[config.mk]
export PLATFORM = ihp-sg13g2
export DESIGN_NAME = id_ex_pipeline_reg_flat
export DESIGN_NICKNAME = d
export VERILOG_FILES = /design/src/rtl/id_ex_pipeline_reg_pkg.sv /design/src/rtl/id_ex_pipeline_reg_if.sv /design/src/rtl/id_ex_pipeline_reg_sat_counter.sv /design/src/rtl/id_ex_pipeline_reg.sv /design/src/flat_wrapper.sv
export SDC_FILE = /design/constraint.sdc
export NUM_CORES = 1
export LEC_CHECK = 0
export BUFFER_PORTS_ARGS = -buffer_cell sg13g2_buf_1
export CAP_MARGIN = 15
export CORE_ASPECT_RATIO = 0.6
export CORE_MARGIN = 18
export CORE_UTILIZATION = 40
export CTS_CLUSTER_DIAMETER = 100
export DETAILED_ROUTE_END_ITERATION = 10
export PLACE_DENSITY = 0.7
export SLEW_MARGIN = 20
export SYNTH_ARGS = -nofsm -noshare
export SYNTH_HDL_FRONTEND = slang
export SYNTH_SLANG_ARGS = --single-unit
[constraint.sdc]
create_clock -name clk -period 3.55 [get_ports clk]
set_clock_uncertainty 0.2 [all_clocks]
set_input_delay 0.1775 -clock clk [delete_from_list [all_inputs] [get_ports clk]]
set_output_delay 0.1775 -clock clk [all_outputs]
set_load 0.01 [all_outputs]
[src/rtl/id_ex_pipeline_reg_pkg.sv]
// mips_pipeline_pkg: constants and types shared by the MIPS pipeline registers.
// Contents: ALU opcode constants, the zero-register index REG_ZERO, and the
// id_ex_ctrl_t control bundle that the EX/MEM register reuses.
package mips_pipeline_pkg;
    localparam int ALU_OP_W_DEF = 4;
    localparam logic [ALU_OP_W_DEF-1:0] ALU_ADD = 4'd0;
    localparam logic [ALU_OP_W_DEF-1:0] ALU_SUB = 4'd1;
    localparam logic [ALU_OP_W_DEF-1:0] ALU_AND = 4'd2;
    localparam logic [ALU_OP_W_DEF-1:0] ALU_OR  = 4'd3;
    localparam logic [ALU_OP_W_DEF-1:0] ALU_SLT = 4'd4;
    localparam logic [4:0] REG_ZERO = 5'd0;
    typedef struct packed {
        logic                    regwrite;
        logic                    memread;
        logic                    memwrite;
        logic                    memtoreg;
        logic [ALU_OP_W_DEF-1:0] alu_op;
    } id_ex_ctrl_t;
endpackage

[src/rtl/id_ex_pipeline_reg_if.sv]
// id_ex_pipeline_reg_if: signal bundle between the ID stage and the ID/EX register.
// master: the ID side, which drives the id_* fields plus flush and mem_stall,
//         and sees the ID_EX_* stage contents, hold_upstream and the counters.
// slave:  the ID/EX register itself.
interface id_ex_pipeline_reg_if #(
    parameter int ALU_OP_W = 4,
    parameter int CNT_W    = 16
);
    logic                id_valid;
    logic [4:0]          id_rs;
    logic [4:0]          id_rt;
    logic [4:0]          id_rdest;
    logic                id_uses_rs;
    logic                id_uses_rt;
    logic [31:0]         id_read_data1;
    logic [31:0]         id_read_data2;
    logic [31:0]         id_imm;
    logic [31:0]         id_pc;
    logic                id_regwrite;
    logic                id_memread;
    logic                id_memwrite;
    logic                id_memtoreg;
    logic [ALU_OP_W-1:0] id_alu_op;
    logic                flush;
    logic                mem_stall;
    logic                ID_EX_valid;
    logic [4:0]          ID_EX_Rs;
    logic [4:0]          ID_EX_Rt;
    logic [4:0]          ID_EX_Rdest;
    logic [31:0]         ID_EX_read_data1;
    logic [31:0]         ID_EX_read_data2;
    logic [31:0]         ID_EX_imm;
    logic [31:0]         ID_EX_pc;
    logic                ID_EX_RegWrite;
    logic                ID_EX_MemRead;
    logic                ID_EX_MemWrite;
    logic                ID_EX_MemtoReg;
    logic [ALU_OP_W-1:0] ID_EX_alu_op;
    logic                hold_upstream;
    logic [CNT_W-1:0]    load_use_count;
    logic [CNT_W-1:0]    mem_stall_count;
    modport master (
        output id_valid, id_rs, id_rt, id_rdest, id_uses_rs, id_uses_rt,
               id_read_data1, id_read_data2, id_imm, id_pc,
               id_regwrite, id_memread, id_memwrite, id_memtoreg, id_alu_op,
               flush, mem_stall,
        input  ID_EX_valid, ID_EX_Rs, ID_EX_Rt, ID_EX_Rdest,
               ID_EX_read_data1, ID_EX_read_data2, ID_EX_imm, ID_EX_pc,
               ID_EX_RegWrite, ID_EX_MemRead, ID_EX_MemWrite, ID_EX_MemtoReg, ID_EX_alu_op,
               hold_upstream, load_use_count, mem_stall_count
    );
    modport slave (
        input  id_valid, id_rs, id_rt, id_rdest, id_uses_rs, id_uses_rt,
               id_read_data1, id_read_data2, id_imm, id_pc,
               id_regwrite, id_memread, id_memwrite, id_memtoreg, id_alu_op,
               flush, mem_stall,
        output ID_EX_valid, ID_EX_Rs, ID_EX_Rt, ID_EX_Rdest,
               ID_EX_read_data1, ID_EX_read_data2, ID_EX_imm, ID_EX_pc,
               ID_EX_RegWrite, ID_EX_MemRead, ID_EX_MemWrite, ID_EX_MemtoReg, ID_EX_alu_op,
               hold_upstream, load_use_count, mem_stall_count
    );
endinterface

[src/rtl/id_ex_pipeline_reg_sat_counter.sv]
// sat_counter: event counter that sticks at all-ones instead of wrapping.
// Ports: clk, rst (async active-high clear), inc (count this cycle), count_o (value).
module sat_counter #(
    parameter int CNT_W = 16
) (
    input  logic             clk,
    input  logic             rst,
    input  logic             inc,
    output logic [CNT_W-1:0] count_o
);
    logic [CNT_W-1:0] count_q, count_d;
    always_comb count_d = (inc && count_q != '1) ? count_q + CNT_W'(1) : count_q;
    always_ff @(posedge clk or posedge rst) begin
        if (rst) count_q <= '0;
        else     count_q <= count_d;
    end
    assign count_o = count_q;
endmodule

[src/rtl/id_ex_pipeline_reg.sv]
// id_ex_pipeline_reg: ID/EX register of the 5-stage MIPS pipeline.
// Ports: clk, rst (async active-high), bus (slave side of id_ex_pipeline_reg_if:
// id_* decode fields, flush, mem_stall in; ID_EX_* stage contents,
// hold_upstream and the two saturating stall counters out).
module id_ex_pipeline_reg
    import mips_pipeline_pkg::*;
#(
    parameter int ALU_OP_W = 4,
    parameter int CNT_W    = 16
) (
    input logic                clk,
    input logic                rst,
    id_ex_pipeline_reg_if.slave bus
);
    typedef struct packed {
        logic                valid;
        logic [4:0]          rs;
        logic [4:0]          rt;
        logic [4:0]          rdest;
        logic [31:0]         rd1;
        logic [31:0]         rd2;
        logic [31:0]         imm;
        logic [31:0]         pc;
        logic                regwrite;
        logic                memread;
        logic                memwrite;
        logic                memtoreg;
        logic [ALU_OP_W-1:0] alu_op;
    } stage_t;
    stage_t stage_q, stage_d, capture;
    logic   pending_flush_q, pending_flush_d;
    logic   load_use, squash;
    // A load in EX whose result an ID instruction needs one cycle too early.
    // Rdest of zero never forwards, so it can never create a hazard.
    always_comb begin
        load_use = stage_q.valid & stage_q.memread & (stage_q.rdest != REG_ZERO) & bus.id_valid &
                   ((bus.id_uses_rs & (bus.id_rs == stage_q.rdest)) |
                    (bus.id_uses_rt & (bus.id_rt == stage_q.rdest)));
    end
    assign squash = bus.flush | pending_flush_q;
    // A squashed instruction need not be re-presented, so flushes cancel the load-use hold.
    assign bus.hold_upstream = bus.mem_stall | (load_use & ~squash);
    // An empty ID slot must not look like a writer to the forwarding unit.
    always_comb begin
        capture = '{
            valid:    bus.id_valid,
            rs:       bus.id_rs,
            rt:       bus.id_rt,
            rdest:    bus.id_valid ? bus.id_rdest : REG_ZERO,
            rd1:      bus.id_read_data1,
            rd2:      bus.id_read_data2,
            imm:      bus.id_imm,
            pc:       bus.id_pc,
            regwrite: bus.id_valid & bus.id_regwrite,
            memread:  bus.id_valid & bus.id_memread,
            memwrite: bus.id_valid & bus.id_memwrite,
            memtoreg: bus.id_valid & bus.id_memtoreg,
            alu_op:   bus.id_valid ? bus.id_alu_op : {ALU_OP_W{1'b0}}
        };
    end
    // Priority: memory freeze, then flush (live or remembered), then load-use bubble, then capture.
    always_comb begin
        stage_d         = bus.mem_stall ? stage_q : (squash | load_use) ? stage_t'('0) : capture;
        pending_flush_d = bus.mem_stall & (pending_flush_q | bus.flush);
    end
    always_ff @(posedge clk or posedge rst) begin
        if (rst) begin
            stage_q         <= '0;
            pending_flush_q <= 1'b0;
        end else begin
            stage_q         <= stage_d;
            pending_flush_q <= pending_flush_d;
        end
    end
    sat_counter #(.CNT_W(CNT_W)) u_load_use_cnt (
        .clk     (clk),
        .rst     (rst),
        .inc     (~bus.mem_stall & ~squash & load_use),
        .count_o (bus.load_use_count)
    );
    sat_counter #(.CNT_W(CNT_W)) u_mem_stall_cnt (
        .clk     (clk),
        .rst     (rst),
        .inc     (bus.mem_stall),
        .count_o (bus.mem_stall_count)
    );
    assign bus.ID_EX_valid      = stage_q.valid;
    assign bus.ID_EX_Rs         = stage_q.rs;
    assign bus.ID_EX_Rt         = stage_q.rt;
    assign bus.ID_EX_Rdest      = stage_q.rdest;
    assign bus.ID_EX_read_data1 = stage_q.rd1;
    assign bus.ID_EX_read_data2 = stage_q.rd2;
    assign bus.ID_EX_imm        = stage_q.imm;
    assign bus.ID_EX_pc         = stage_q.pc;
    assign bus.ID_EX_RegWrite   = stage_q.regwrite;
    assign bus.ID_EX_MemRead    = stage_q.memread;
    assign bus.ID_EX_MemWrite   = stage_q.memwrite;
    assign bus.ID_EX_MemtoReg   = stage_q.memtoreg;
    assign bus.ID_EX_alu_op     = stage_q.alu_op;
endmodule

[src/flat_wrapper.sv]
// flat-port wrapper written by rule: the top's interface ports become plain ports
module id_ex_pipeline_reg_flat import mips_pipeline_pkg::*;
#(
    parameter int ALU_OP_W = 4,
    parameter int CNT_W    = 16
)
  (clk, rst, bus_id_valid, bus_id_rs, bus_id_rt, bus_id_rdest, bus_id_uses_rs, bus_id_uses_rt, bus_id_read_data1, bus_id_read_data2, bus_id_imm, bus_id_pc, bus_id_regwrite, bus_id_memread, bus_id_memwrite, bus_id_memtoreg, bus_id_alu_op, bus_flush, bus_mem_stall, bus_ID_EX_valid, bus_ID_EX_Rs, bus_ID_EX_Rt, bus_ID_EX_Rdest, bus_ID_EX_read_data1, bus_ID_EX_read_data2, bus_ID_EX_imm, bus_ID_EX_pc, bus_ID_EX_RegWrite, bus_ID_EX_MemRead, bus_ID_EX_MemWrite, bus_ID_EX_MemtoReg, bus_ID_EX_alu_op, bus_hold_upstream, bus_load_use_count, bus_mem_stall_count);
  id_ex_pipeline_reg_if #(.ALU_OP_W(ALU_OP_W), .CNT_W(CNT_W)) bus_i ();
  input logic clk;
  input logic rst;
  input wire logic [$bits(bus_i.id_valid)-1:0] bus_id_valid;
  input wire logic [$bits(bus_i.id_rs)-1:0] bus_id_rs;
  input wire logic [$bits(bus_i.id_rt)-1:0] bus_id_rt;
  input wire logic [$bits(bus_i.id_rdest)-1:0] bus_id_rdest;
  input wire logic [$bits(bus_i.id_uses_rs)-1:0] bus_id_uses_rs;
  input wire logic [$bits(bus_i.id_uses_rt)-1:0] bus_id_uses_rt;
  input wire logic [$bits(bus_i.id_read_data1)-1:0] bus_id_read_data1;
  input wire logic [$bits(bus_i.id_read_data2)-1:0] bus_id_read_data2;
  input wire logic [$bits(bus_i.id_imm)-1:0] bus_id_imm;
  input wire logic [$bits(bus_i.id_pc)-1:0] bus_id_pc;
  input wire logic [$bits(bus_i.id_regwrite)-1:0] bus_id_regwrite;
  input wire logic [$bits(bus_i.id_memread)-1:0] bus_id_memread;
  input wire logic [$bits(bus_i.id_memwrite)-1:0] bus_id_memwrite;
  input wire logic [$bits(bus_i.id_memtoreg)-1:0] bus_id_memtoreg;
  input wire logic [$bits(bus_i.id_alu_op)-1:0] bus_id_alu_op;
  input wire logic [$bits(bus_i.flush)-1:0] bus_flush;
  input wire logic [$bits(bus_i.mem_stall)-1:0] bus_mem_stall;
  output wire logic [$bits(bus_i.ID_EX_valid)-1:0] bus_ID_EX_valid;
  output wire logic [$bits(bus_i.ID_EX_Rs)-1:0] bus_ID_EX_Rs;
  output wire logic [$bits(bus_i.ID_EX_Rt)-1:0] bus_ID_EX_Rt;
  output wire logic [$bits(bus_i.ID_EX_Rdest)-1:0] bus_ID_EX_Rdest;
  output wire logic [$bits(bus_i.ID_EX_read_data1)-1:0] bus_ID_EX_read_data1;
  output wire logic [$bits(bus_i.ID_EX_read_data2)-1:0] bus_ID_EX_read_data2;
  output wire logic [$bits(bus_i.ID_EX_imm)-1:0] bus_ID_EX_imm;
  output wire logic [$bits(bus_i.ID_EX_pc)-1:0] bus_ID_EX_pc;
  output wire logic [$bits(bus_i.ID_EX_RegWrite)-1:0] bus_ID_EX_RegWrite;
  output wire logic [$bits(bus_i.ID_EX_MemRead)-1:0] bus_ID_EX_MemRead;
  output wire logic [$bits(bus_i.ID_EX_MemWrite)-1:0] bus_ID_EX_MemWrite;
  output wire logic [$bits(bus_i.ID_EX_MemtoReg)-1:0] bus_ID_EX_MemtoReg;
  output wire logic [$bits(bus_i.ID_EX_alu_op)-1:0] bus_ID_EX_alu_op;
  output wire logic [$bits(bus_i.hold_upstream)-1:0] bus_hold_upstream;
  output wire logic [$bits(bus_i.load_use_count)-1:0] bus_load_use_count;
  output wire logic [$bits(bus_i.mem_stall_count)-1:0] bus_mem_stall_count;
  assign bus_i.id_valid = bus_id_valid;
  assign bus_i.id_rs = bus_id_rs;
  assign bus_i.id_rt = bus_id_rt;
  assign bus_i.id_rdest = bus_id_rdest;
  assign bus_i.id_uses_rs = bus_id_uses_rs;
  assign bus_i.id_uses_rt = bus_id_uses_rt;
  assign bus_i.id_read_data1 = bus_id_read_data1;
  assign bus_i.id_read_data2 = bus_id_read_data2;
  assign bus_i.id_imm = bus_id_imm;
  assign bus_i.id_pc = bus_id_pc;
  assign bus_i.id_regwrite = bus_id_regwrite;
  assign bus_i.id_memread = bus_id_memread;
  assign bus_i.id_memwrite = bus_id_memwrite;
  assign bus_i.id_memtoreg = bus_id_memtoreg;
  assign bus_i.id_alu_op = bus_id_alu_op;
  assign bus_i.flush = bus_flush;
  assign bus_i.mem_stall = bus_mem_stall;
  assign bus_ID_EX_valid = bus_i.ID_EX_valid;
  assign bus_ID_EX_Rs = bus_i.ID_EX_Rs;
  assign bus_ID_EX_Rt = bus_i.ID_EX_Rt;
  assign bus_ID_EX_Rdest = bus_i.ID_EX_Rdest;
  assign bus_ID_EX_read_data1 = bus_i.ID_EX_read_data1;
  assign bus_ID_EX_read_data2 = bus_i.ID_EX_read_data2;
  assign bus_ID_EX_imm = bus_i.ID_EX_imm;
  assign bus_ID_EX_pc = bus_i.ID_EX_pc;
  assign bus_ID_EX_RegWrite = bus_i.ID_EX_RegWrite;
  assign bus_ID_EX_MemRead = bus_i.ID_EX_MemRead;
  assign bus_ID_EX_MemWrite = bus_i.ID_EX_MemWrite;
  assign bus_ID_EX_MemtoReg = bus_i.ID_EX_MemtoReg;
  assign bus_ID_EX_alu_op = bus_i.ID_EX_alu_op;
  assign bus_hold_upstream = bus_i.hold_upstream;
  assign bus_load_use_count = bus_i.load_use_count;
  assign bus_mem_stall_count = bus_i.mem_stall_count;
  id_ex_pipeline_reg #(.ALU_OP_W(ALU_OP_W), .CNT_W(CNT_W)) u_core (.clk(clk), .rst(rst), .bus(bus_i));
endmodule
==> impl_metrics.json, run 1 <==
{
  "arrival_ns": 2.38,
  "htreeDepth": 5,
  "maxSlewHeadroom_pct": 69.5,
  "path_clk_slew_ns": 0.03,
  "metal2_length_um": 19800,
  "maxUsedRoutingLayer": "Metal5",
  "clk_latency_ns": 0.37,
  "ys_seq_area_share_pct": 61.8,
  "cp_num_buf_inv": 4,
  "crit_type": "input pin to register",
  "wl_metal3_um": 18900,
  "reg2reg_depth": 7,
  "drv_fanout": 1,
  "post_cts_resized": 0,
  "grt_pass1_vias": 8382,
  "critPathSlowestCell": "o21ai_1",
  "fillers": 1762,
  "portBuffers": 342,
  "ctsHoldBuffers": 160,
  "switchingPower_mw": 0.976,
  "crit_fanout": 8,
  "cap_violations": 0,
  "syn_area_um2": 14700,
  "syn_to_final_growth_pct": 45.0,
  "start_util_pct": 41.4,
  "synth.largest_area_cell": "dfrbpq_1",
  "die_area_um2": 52200,
  "cellPowerDensity_nw_per_um2": 262,
  "cp-end-kind": "register",
  "cts_made_buffers": 49,
  "rsz0062_at_grt": "no",
  "synth_area_leaders": "dfrbpq_1, o21ai_1, nand2_1",
  "rows": 38,
  "crit_chain": "dlygate4sd3_1, buf_1, xor2_1, nor4_1, a22oi_1, o21ai_1, buf_4, buf_1, o21ai_1",
  "multi_input_area_um2": 4030,
  "ys_types": 31,
  "finalCritPeriodShare_pct": 65.9,
  "path_delay_family": "compound AO/OA/AOI/OAI gates",
  "via_per_inst": 5.50,
  "setup_slack_ns": 1.21,
  "core_um2": 35400,
  "final_common_cell": "buf_1",
  "antenna_cells": 0,
  "synth-seq-cells": 185,
  "syn_area_per_cell_um2": 17.8,
  "placed_area_um2": 17100,
  "switching_share_pct": 17.5,
  "root_buffer": "buf_8",
  "hold_end": "u_core.u_mem_stall_cnt.count_o[3]",
  "nets": 1578,
  "register_area_um2": 9060,
  "grt_pass1_wl_um": 60600,
  "tap_cells": 0,
  "min_delay_path_depth": 4,
  "clk_path_buf_depth": 3,
  "synth_cells": 824,
  "place.gp.congestion": 0.604,
  "routed_wl_um": 40400,
  "drive_above_1_share_pct": 4.56,
  "ys_warn_count": 1,
  "route.detailed.drc": 0,
  "grt_start_max_net_pins": 17,
  "r2r_start": "u_core.bus.ID_EX_Rdest[4]",
  "io_pins": 343,
  "finalCriticalPeriod_ns": 2.34,
  "fin_area_um2": 21300,
  "required_ns": 3.59,
  "status": "finished, violations left",
  "finalMaxSlewViolations": 0,
  "setup_viol": 0,
  "track_usage_pct": 10.1,
  "overflow": 0,
  "clkSinkCount": 185,
  "violations": "max-fanout violations",
  "dieHeight_um": 184,
  "wl_per_cell_um": 28.3,
  "hold_class": "input pin to register",
  "hold-worst-slack_ns": 0.0602,
  "syn-num-nets": 982,
  "fmax_mhz": 428,
  "seq_power_share_pct": 55.5,
  "wl_metal4_um": 1640,
  "setup.worst_path.start_class": "input pin",
  "place_ws_ns": 1.17,
  "fin_cells": 1425,
  "setup_tns_ns": 0,
  "hold_violations": 0,
  "internal-power_mw": 4.60,
  "tritoncts": "built",
  "fp.dieW_um": 283,
  "num_vias": 7843,
  "clkPwrFrac_pct": 35.6,
  "rrSetupSlack_ns": 1.26,
  "first_iter_violations": 378,
  "peakVddDrop_mv": 3.39,
  "p_comb_share_pct": 9.0,
  "slowest_delay_ns": 0.65,
  "detailed_place_hpwl_um": 28700,
  "ant_nets": 0,
  "synth_top_area_share_pct": 61.8,
  "worst_pin_slew_ns": 0.765,
  "antenna_found_initial": 0,
  "r2r_end": "u_core.bus.ID_EX_pc[19]",
  "worst_hold_startpoint": "bus_mem_stall",
  "cts_setup_buffers": 0,
  "mostFrequentLayoutCells": "buf_1, dfrbpq_1, nand2_1",
  "dp.cells": 1209,
  "firstDrtPassIters": 4,
  "power.leakage_nw": 1060
}
[tightest hold or removal path, stage by stage]
cell and delay (ns):
buf_1 0.14, and4_1 0.17, nor2_1 0.07, nor2_1 0.03
[cell usage after synthesis]
master / count
a21o_1: 2
buf_1: 21
nor3_1: 4
nor4_1: 17
buf_4: 9
or2_1: 3
nor2b_1: 1
a22oi_1: 1
and2_1: 6
buf_8: 2
nand4_1: 6
nand3_1: 9
xnor2_1: 7
nand2_1: 177
xor2_1: 21
dfrbpq_1: 185
and3_1: 2
buf_2: 3
and4_1: 5
nor4_2: 1
a21oi_1: 9
or4_1: 1
mux2_1: 4
inv_1: 148
nor3_2: 1
or3_1: 2
nor2_1: 9
nor2b_2: 1
nand2b_1: 3
buf_16: 9
o21ai_1: 155
[cells by family after synthesis]
logic type	count (synthesis)	synth area share (%)
xor+xnor	28	2.77
simple gates	248	13.8
compound gates	167	10.4
flops	185	61.8
buf+inv	192	10.7
mux	4	0.495
[how the worst max path moves through the flow]
stage                                    from                              end  slack [ns]  cells past startpoint
finish                           bus_id_rs[1]          u_core.bus.ID_EX_pc[19]        1.21                      9
floorplan                                 rst         u_core.bus.ID_EX_MemRead        1.37                      1
CTS                 u_core.bus.ID_EX_Rdest[0]          u_core.bus.ID_EX_pc[19]        1.17                      7
global route                     bus_id_rs[2]  u_core.bus.ID_EX_read_data1[18]        0.94                      9
detailed placement               bus_id_rs[4]          u_core.bus.ID_EX_pc[19]        1.17                      8
global placement                 bus_id_rs[4]  u_core.bus.ID_EX_read_data1[12]        1.17                      8
[sequential cells by signal, summed over array words and instances (netlist names), 4 cells and up]
signal                          count
u_core.bus.ID_EX_Rdest              5
u_core.bus.ID_EX_read_data1        32
u_core.bus.ID_EX_pc                32
u_core.bus.ID_EX_Rt                 5
u_core.u_mem_stall_cnt.count_o     16
u_core.bus.ID_EX_alu_op             4
u_core.bus.ID_EX_imm               32
u_core.bus.ID_EX_Rs                 5
u_core.bus.ID_EX_read_data2        32
u_core.u_load_use_cnt.count_o      16
[area by class of cell]
class / instances / area share, %
Clock buffer: 49 / 7.07
Clock inverter: 7 / 0.179
Inverter: 148 / 3.80
Multi-Input combinational cell: 447 / 18.9
Sequential cell: 185 / 42.6
Timing Repair Buffer: 589 / 27.4
[power by group through the flow]
stage / Clock (mW) / Combinational, mW / Sequential (mW)
after global placement: 0 / 0.382 / 3.11
after global routing: 2.10 / 0.548 / 3.10
after floorplan: 0 / 0.176 / 3.14
after detailed placement: 0 / 0.388 / 3.11
after CTS: 2.00 / 0.494 / 3.09
final: 1.98 / 0.501 / 3.09
[per-layer routing]
| layer | track usage [%] | vias to the layer above |
|---|---|---|
| Metal3 | 17.0 | 205 |
| Metal1 | - | 3937 |
| Metal2 | 23.3 | 3697 |
| Metal4 | 0.710 | 4 |
| Metal5 | 0 | - |
[per-stage QoR]
step / power (mW) / util (%)
final: 5.58 / 60.0
after floorplan: 3.31 / -
after detailed placement: 3.50 / 48.3
after global routing: 5.75 / 60.0
after global placement: 3.49 / 48.3
after CTS: 5.59 / 60.0
(Power assumes the default switching activity.)
==> run 2: changes to the inputs <==
PLACE_DENSITY = 0.68   (was 0.7)
clock period = 2.43 ns   (was 3.55 ns; I/O delays follow)
==> run 2 against run 1 <==
Net effect:
- the run still ends with max-fanout violations unresolved
- largest cell class unchanged
- largest power group unchanged
- sequential share of layout area shrank 0.63 points
- clock-buffer cell count stayed put
- flip-flop and latch count did not move
- cell area is 1.5% higher
- highest routed layer unchanged
- via count is 1.3% higher
==> impl_metrics.json, run 2 (same netlist as run 1, synthesis figures left out) <==
{
  "switching_share_pct": 17.8,
  "first_iter_violations": 457,
  "cp-end-kind": "register",
  "fin_util_pct": 60.9,
  "drv_fanout": 1,
  "setup_tns_ns": 0,
  "overflow": 0,
  "finalMaxSlewViolations": 0,
  "cellPowerDensity_nw_per_um2": 380,
  "grt_pass1_wl_um": 61600,
  "grt_pass1_vias": 8314,
  "setup.worst_path.start_class": "register",
  "clk_path_buf_depth": 3,
  "route.detailed.drc": 0,
  "track_usage_pct": 10.2,
  "drive_above_1_share_pct": 4.28,
  "root_buffer": "buf_8",
  "seq_power_share_pct": 55.1,
  "tritoncts": "built",
  "hold_class": "input pin to register",
  "path_clk_slew_ns": 0.03,
  "tap_cells": 0,
  "syn_to_final_growth_pct": 47.2,
  "switchingPower_mw": 1.46,
  "wl_per_cell_um": 28.5,
  "peakVddDrop_mv": 4.83,
  "cap_violations": 0,
  "worst_pin_slew_ns": 0.347,
  "nets": 1603,
  "clkPwrFrac_pct": 35.7,
  "clk_latency_ns": 0.37,
  "status": "finished, violations left",
  "p_comb_share_pct": 9.2,
  "setup_viol": 0,
  "clkSinkCount": 185,
  "rows": 38,
  "hold_violations": 0,
  "start_util_pct": 41.4,
  "final_common_cell": "buf_1",
  "power.leakage_nw": 1050,
  "mostFrequentLayoutCells": "buf_1, dfrbpq_1, dlygate4sd3_1",
  "num_vias": 7948,
  "violations": "max-fanout violations",
  "portBuffers": 342,
  "htreeDepth": 5,
  "finalCriticalPeriod_ns": 2.20,
  "rsz0062_at_grt": "no",
  "fp.dieW_um": 283,
  "internal-power_mw": 6.74,
  "fmax_mhz": 455,
  "place.gp.congestion": 0.610,
  "die_area_um2": 52200,
  "maxSlewHeadroom_pct": 86.2,
  "antenna_found_initial": 0,
  "ant_nets": 0,
  "core_um2": 35400,
  "io_pins": 343,
  "arrival_ns": 2.25,
  "detailed_place_hpwl_um": 28900,
  "finalCritPeriodShare_pct": 90.4,
  "dieHeight_um": 184,
  "grt_start_max_net_pins": 17,
  "crit_fanout": 8,
  "required_ns": 2.48,
  "crit_type": "register to register",
  "cts_made_buffers": 49,
  "antenna_cells": 0,
  "firstDrtPassIters": 4,
  "routed_wl_um": 41300,
  "via_per_inst": 5.48
}
-- run 2: cell types whose count changed in the layout (fill, tap and decap cells not counted) --
cell           delta
buf_1             +8
buf_2             -1
buf_8             -3
buf_4             +1
dlygate4sd3_1    +20
-- run 2: critical path: stages (launching register included) --
cell,delay [ns]
dfrbpq_1,0.24
or4_1,0.26
o21ai_1,0.27
o21ai_1,0.20
buf_2,0.13
buf_8,0.09
buf_1,0.14
o21ai_1,0.14
dlygate4sd3_1,0.40
-- run 2: repair_timing --
item	in CTS	in global routing
endpoints found under the setup margin	0	2
setup buffers	0	2
resized for setup	0	0
hold buffers	180	0
hold endpoints to repair	166	0
-- run 2: power groups by stage --
stage,registers [mW],clock network [mW],logic (mW)
after CTS,4.52,2.96,0.742
after global routing,4.54,3.10,0.822
after floorplan,4.58,0,0.256
after detailed placement,4.55,0,0.562
after global placement,4.54,0,0.555
final,4.52,2.92,0.755
-- run 2: layout make-up --
cell class | count | area (um2)
clock buffer | 49 | 1500
clock inverter | 7 | 38.1
fill | 1736 | 13900
inverter | 148 | 807
multi-input combinational | 447 | 4030
sequential | 185 | 9060
timing repair buffer | 614 | 6150
-- run 2: path summary, 6_finish.rpt --
check	cells after the start	from	slack, ns	end
worst min register to register	2	u_core.bus.ID_EX_read_data1[19]	0.09	u_core.bus.ID_EX_read_data1[19]
min in group asynchronous	3	rst	0.24	u_core.bus.ID_EX_imm[3]
worst max-delay path	8	u_core.bus.ID_EX_Rdest[3]	0.23	u_core.bus.ID_EX_pc[12]
max in group asynchronous	6	rst	1.07	u_core.u_mem_stall_cnt.count_o[1]
worst min-delay path	5	bus_id_uses_rt	0.06	u_core.u_load_use_cnt.count_o[15]
worst max register to register	8	u_core.bus.ID_EX_Rdest[3]	0.23	u_core.bus.ID_EX_pc[12]
-- run 2: per-layer routing --
layer,track usage (%),vias up,routed length [um]
Metal1,-,4003,-
Metal4,0.549,2,1590
Metal3,16.7,223,18800
Metal2,24.7,3720,20900
Metal5,0,-,12
-- run 2: metrics by stage --
step                      setup slack, ns  cells  hold WS [ns]  power (mW)  cell area (um2)
after floorplan                     0.304    824        0.0304        4.84            14700
after global placement              0.587   1212        0.0757        5.10            17100
after detailed placement            0.475   1212        0.0790        5.11            17100
after CTS                           0.181   1448        0.0363        8.21            21600
after global routing                0.132   1450        0.0681        8.45            21600
final                               0.233   1450        0.0596        8.20            21600
==> run 3: changes to the inputs <==
PLACE_DENSITY = unset   (was 0.68)
RECOVER_POWER = 25   (was unset)
SYNTH_HIERARCHICAL = 1   (was unset)
==> run 3 against run 2 <==
Net effect:
- the run still ends with max-fanout violations unresolved
- power grew 23%
- maximum frequency increased by 1.0%
- synthesized area grew 38%
- sequential share of layout area is 8.9 points lower
- wire length grew 40%
- flip-flop and latch count did not move
- combinational power grew 64%
- sequential power rose by 4.9%
- cell area rose by 27%
- worst hold slack worse by 0.0040 ns
- via count rose by 52%
- first-iteration DRC count grew 99%
- critical path type is now input pin to register
- highest routed layer is now Metal4
==> impl_metrics.json, run 3 <==
{
  "syn_to_final_growth_pct": 35.4,
  "fin_cells": 1879,
  "drv_fanout": 1,
  "mostFrequentLayoutCells": "buf_1, dfrbpq_1, nand2b_1",
  "hold_violations": 0,
  "slowest_delay_ns": 0.37,
  "setup_tns_ns": 0,
  "syn_area_per_cell_um2": 16.4,
  "antenna_cells": 0,
  "final_common_cell": "buf_1",
  "track_usage_pct": 10.8,
  "syn_area_um2": 20200,
  "routed_wl_um": 57900,
  "die_area_um2": 68600,
  "rows": 45,
  "fin_util_pct": 55.5,
  "r2r_start": "u_core/bus.ID_EX_Rdest[1]",
  "htreeDepth": 5,
  "ant_nets": 0,
  "arrival_ns": 2.14,
  "crit_type": "input pin to register",
  "cellPowerDensity_nw_per_um2": 368,
  "place.gp.congestion": 0.579,
  "cp.depth": 11,
  "crit_chain": "dlygate4sd3_1, buf_1, xor2_1, nor4_2, a22oi_1, nor3_2, nand4_1, nor2_2, buf_1, nand4_1, xnor2_1",
  "clk_path_buf_depth": 3,
  "synth_area_leaders": "dfrbpq_1, a221oi_1, a22oi_1",
  "ys_seq_area_share_pct": 44.8,
  "violations": "max-fanout violations",
  "nets": 2032,
  "overflow": 0,
  "crit_start": "bus_id_rt[4]",
  "status": "finished, violations left",
  "cp_num_buf_inv": 3,
  "ys_types": 28,
  "num_vias": 12000,
  "drive_above_1_share_pct": 3.19,
  "cts_made_buffers": 49,
  "tap_cells": 0,
  "firstDrtPassIters": 5,
  "portBuffers": 342,
  "wl_per_cell_um": 30.8,
  "route.detailed.drc": 0,
  "maxSlewHeadroom_pct": 83.1,
  "path_delay_family": "simple AND/OR/NAND/NOR gates",
  "synth_common_cells": "dfrbpq_1, nand2b_1, a22oi_1",
  "first_iter_violations": 911,
  "dp.cells": 1669,
  "hold_class": "input pin to register",
  "fp.dieW_um": 326,
  "core_um2": 49300,
  "fmax_mhz": 460,
  "synth_cells": 1230,
  "cap_violations": 0,
  "start_util_pct": 41.0,
  "synth-seq-cells": 185,
  "worst_hold_startpoint": "bus_id_valid",
  "detailed_place_hpwl_um": 44700,
  "setup_viol": 0,
  "dieHeight_um": 210,
  "crit_end": "u_core/u_load_use_cnt/count_o[10]",
  "setup_slack_ns": 0.256,
  "finalMaxSlewViolations": 0,
  "grt_start_max_net_pins": 17,
  "io_pins": 343,
  "rsz0062_at_grt": "no",
  "cts_setup_buffers": 0,
  "place_ws_ns": 0.304,
  "clk_latency_ns": 0.29,
  "yosysMostFrequentCell": "dfrbpq_1",
  "synth.largest_area_cell": "dfrbpq_1",
  "grt_pass1_wl_um": 87400,
  "crit_fanout": 8,
  "cp-end-kind": "register",
  "synth_top_area_share_pct": 44.8,
  "setup.worst_path.start_class": "input pin",
  "path_clk_slew_ns": 0.02,
  "tritoncts": "built",
  "worst_pin_slew_ns": 0.424,
  "peakVddDrop_mv": 8.03,
  "antenna_found_initial": 0,
  "r2r_end": "u_core/bus.ID_EX_imm[22]",
  "hold-worst-slack_ns": 0.0556,
  "reg2reg_depth": 8,
  "root_buffer": "buf_16",
  "rrSetupSlack_ns": 0.27,
  "required_ns": 2.39,
  "synthFlopType": "dfrbpq_1",
  "clkSinkCount": 185,
  "power.leakage_nw": 1590,
  "via_per_inst": 6.41,
  "critPathSlowestCell": "dlygate4sd3_1",
  "finalCriticalPeriod_ns": 2.17,
  "grt_pass1_vias": 12100,
  "finalCritPeriodShare_pct": 89.5,
  "syn-num-nets": 1388,
  "ys_warn_count": 6
}
[run 3: metrics by stage]
step           instance area [um2]  power (mW)
2_1_floorplan                20200        5.38
6_report                     27400        10.1
3_3_place_gp                 22600        5.83
4_1_cts                      27400        10.1
5_1_grt                      27400        10.4
3_5_place_dp                 22600        5.84
[run 3: tightest hold or removal path: stages]
cell and delay (ns):
buf_1 0.08, buf_1 0.14, nand3_1 0.06, a221oi_1 0.04, nand2b_1 0.07
[run 3: cell type report]
cell class / count / area (um2)
fillers: 2648 / 21900
inverters: 8 / 43.5
clock inverters: 7 / 38.1
flip-flops and latches: 185 / 9060
repair buffers: 734 / 6730
multi-input cells: 896 / 9270
clock buffers: 49 / 2220
[run 3: logic make-up (layout without fill, tap and decap cells)]
kind of cell,Yosys count,in the layout,synth area share (%)
AND/OR/NAND/NOR,539,539,23.5
buffers and inverters,149,798,9.32
XOR/XNOR,22,22,1.58
multiplexers,6,6,0.539
flip-flops,185,185,44.8
AO/OA/AOI/OAI,329,329,20.2
[run 3: timing repair]
action                    4_1_cts  5_1_grt
hold buffers                  154        0
hold endpoints to repair      160        0
resized for setup               0        0
[run 3: worst min path at each step]
stage	depth (start not counted)	to	slack, ns
floorplan	2	u_core/pending_flush_q	0.05
global placement	1	u_core/u_mem_stall_cnt/count_o[10]	0.09
detailed placement	1	u_core/u_mem_stall_cnt/count_o[10]	0.09
CTS	5	u_core/bus.ID_EX_MemtoReg	0.005
global route	5	u_core/bus.ID_EX_MemtoReg	0.05
finish	5	u_core/bus.ID_EX_RegWrite	0.06
[run 3: power breakdown]
group / total (mW) / switching (mW) / internal (mW)
Clock: 4.10 / 1.17 / 2.93
Combinational: 1.24 / 0.696 / 0.548
Sequential: 4.74 / 0.186 / 4.55
[run 3: per-layer routing]
layer | wire length (um) | track usage [%] | part of all wire [%]
Metal2 | 28700 | 25.7 | 50
Metal4 | 2430 | 0.436 | 4.2
Metal3 | 26700 | 17.8 | 46
Metal5 | 0 | 0 | 0
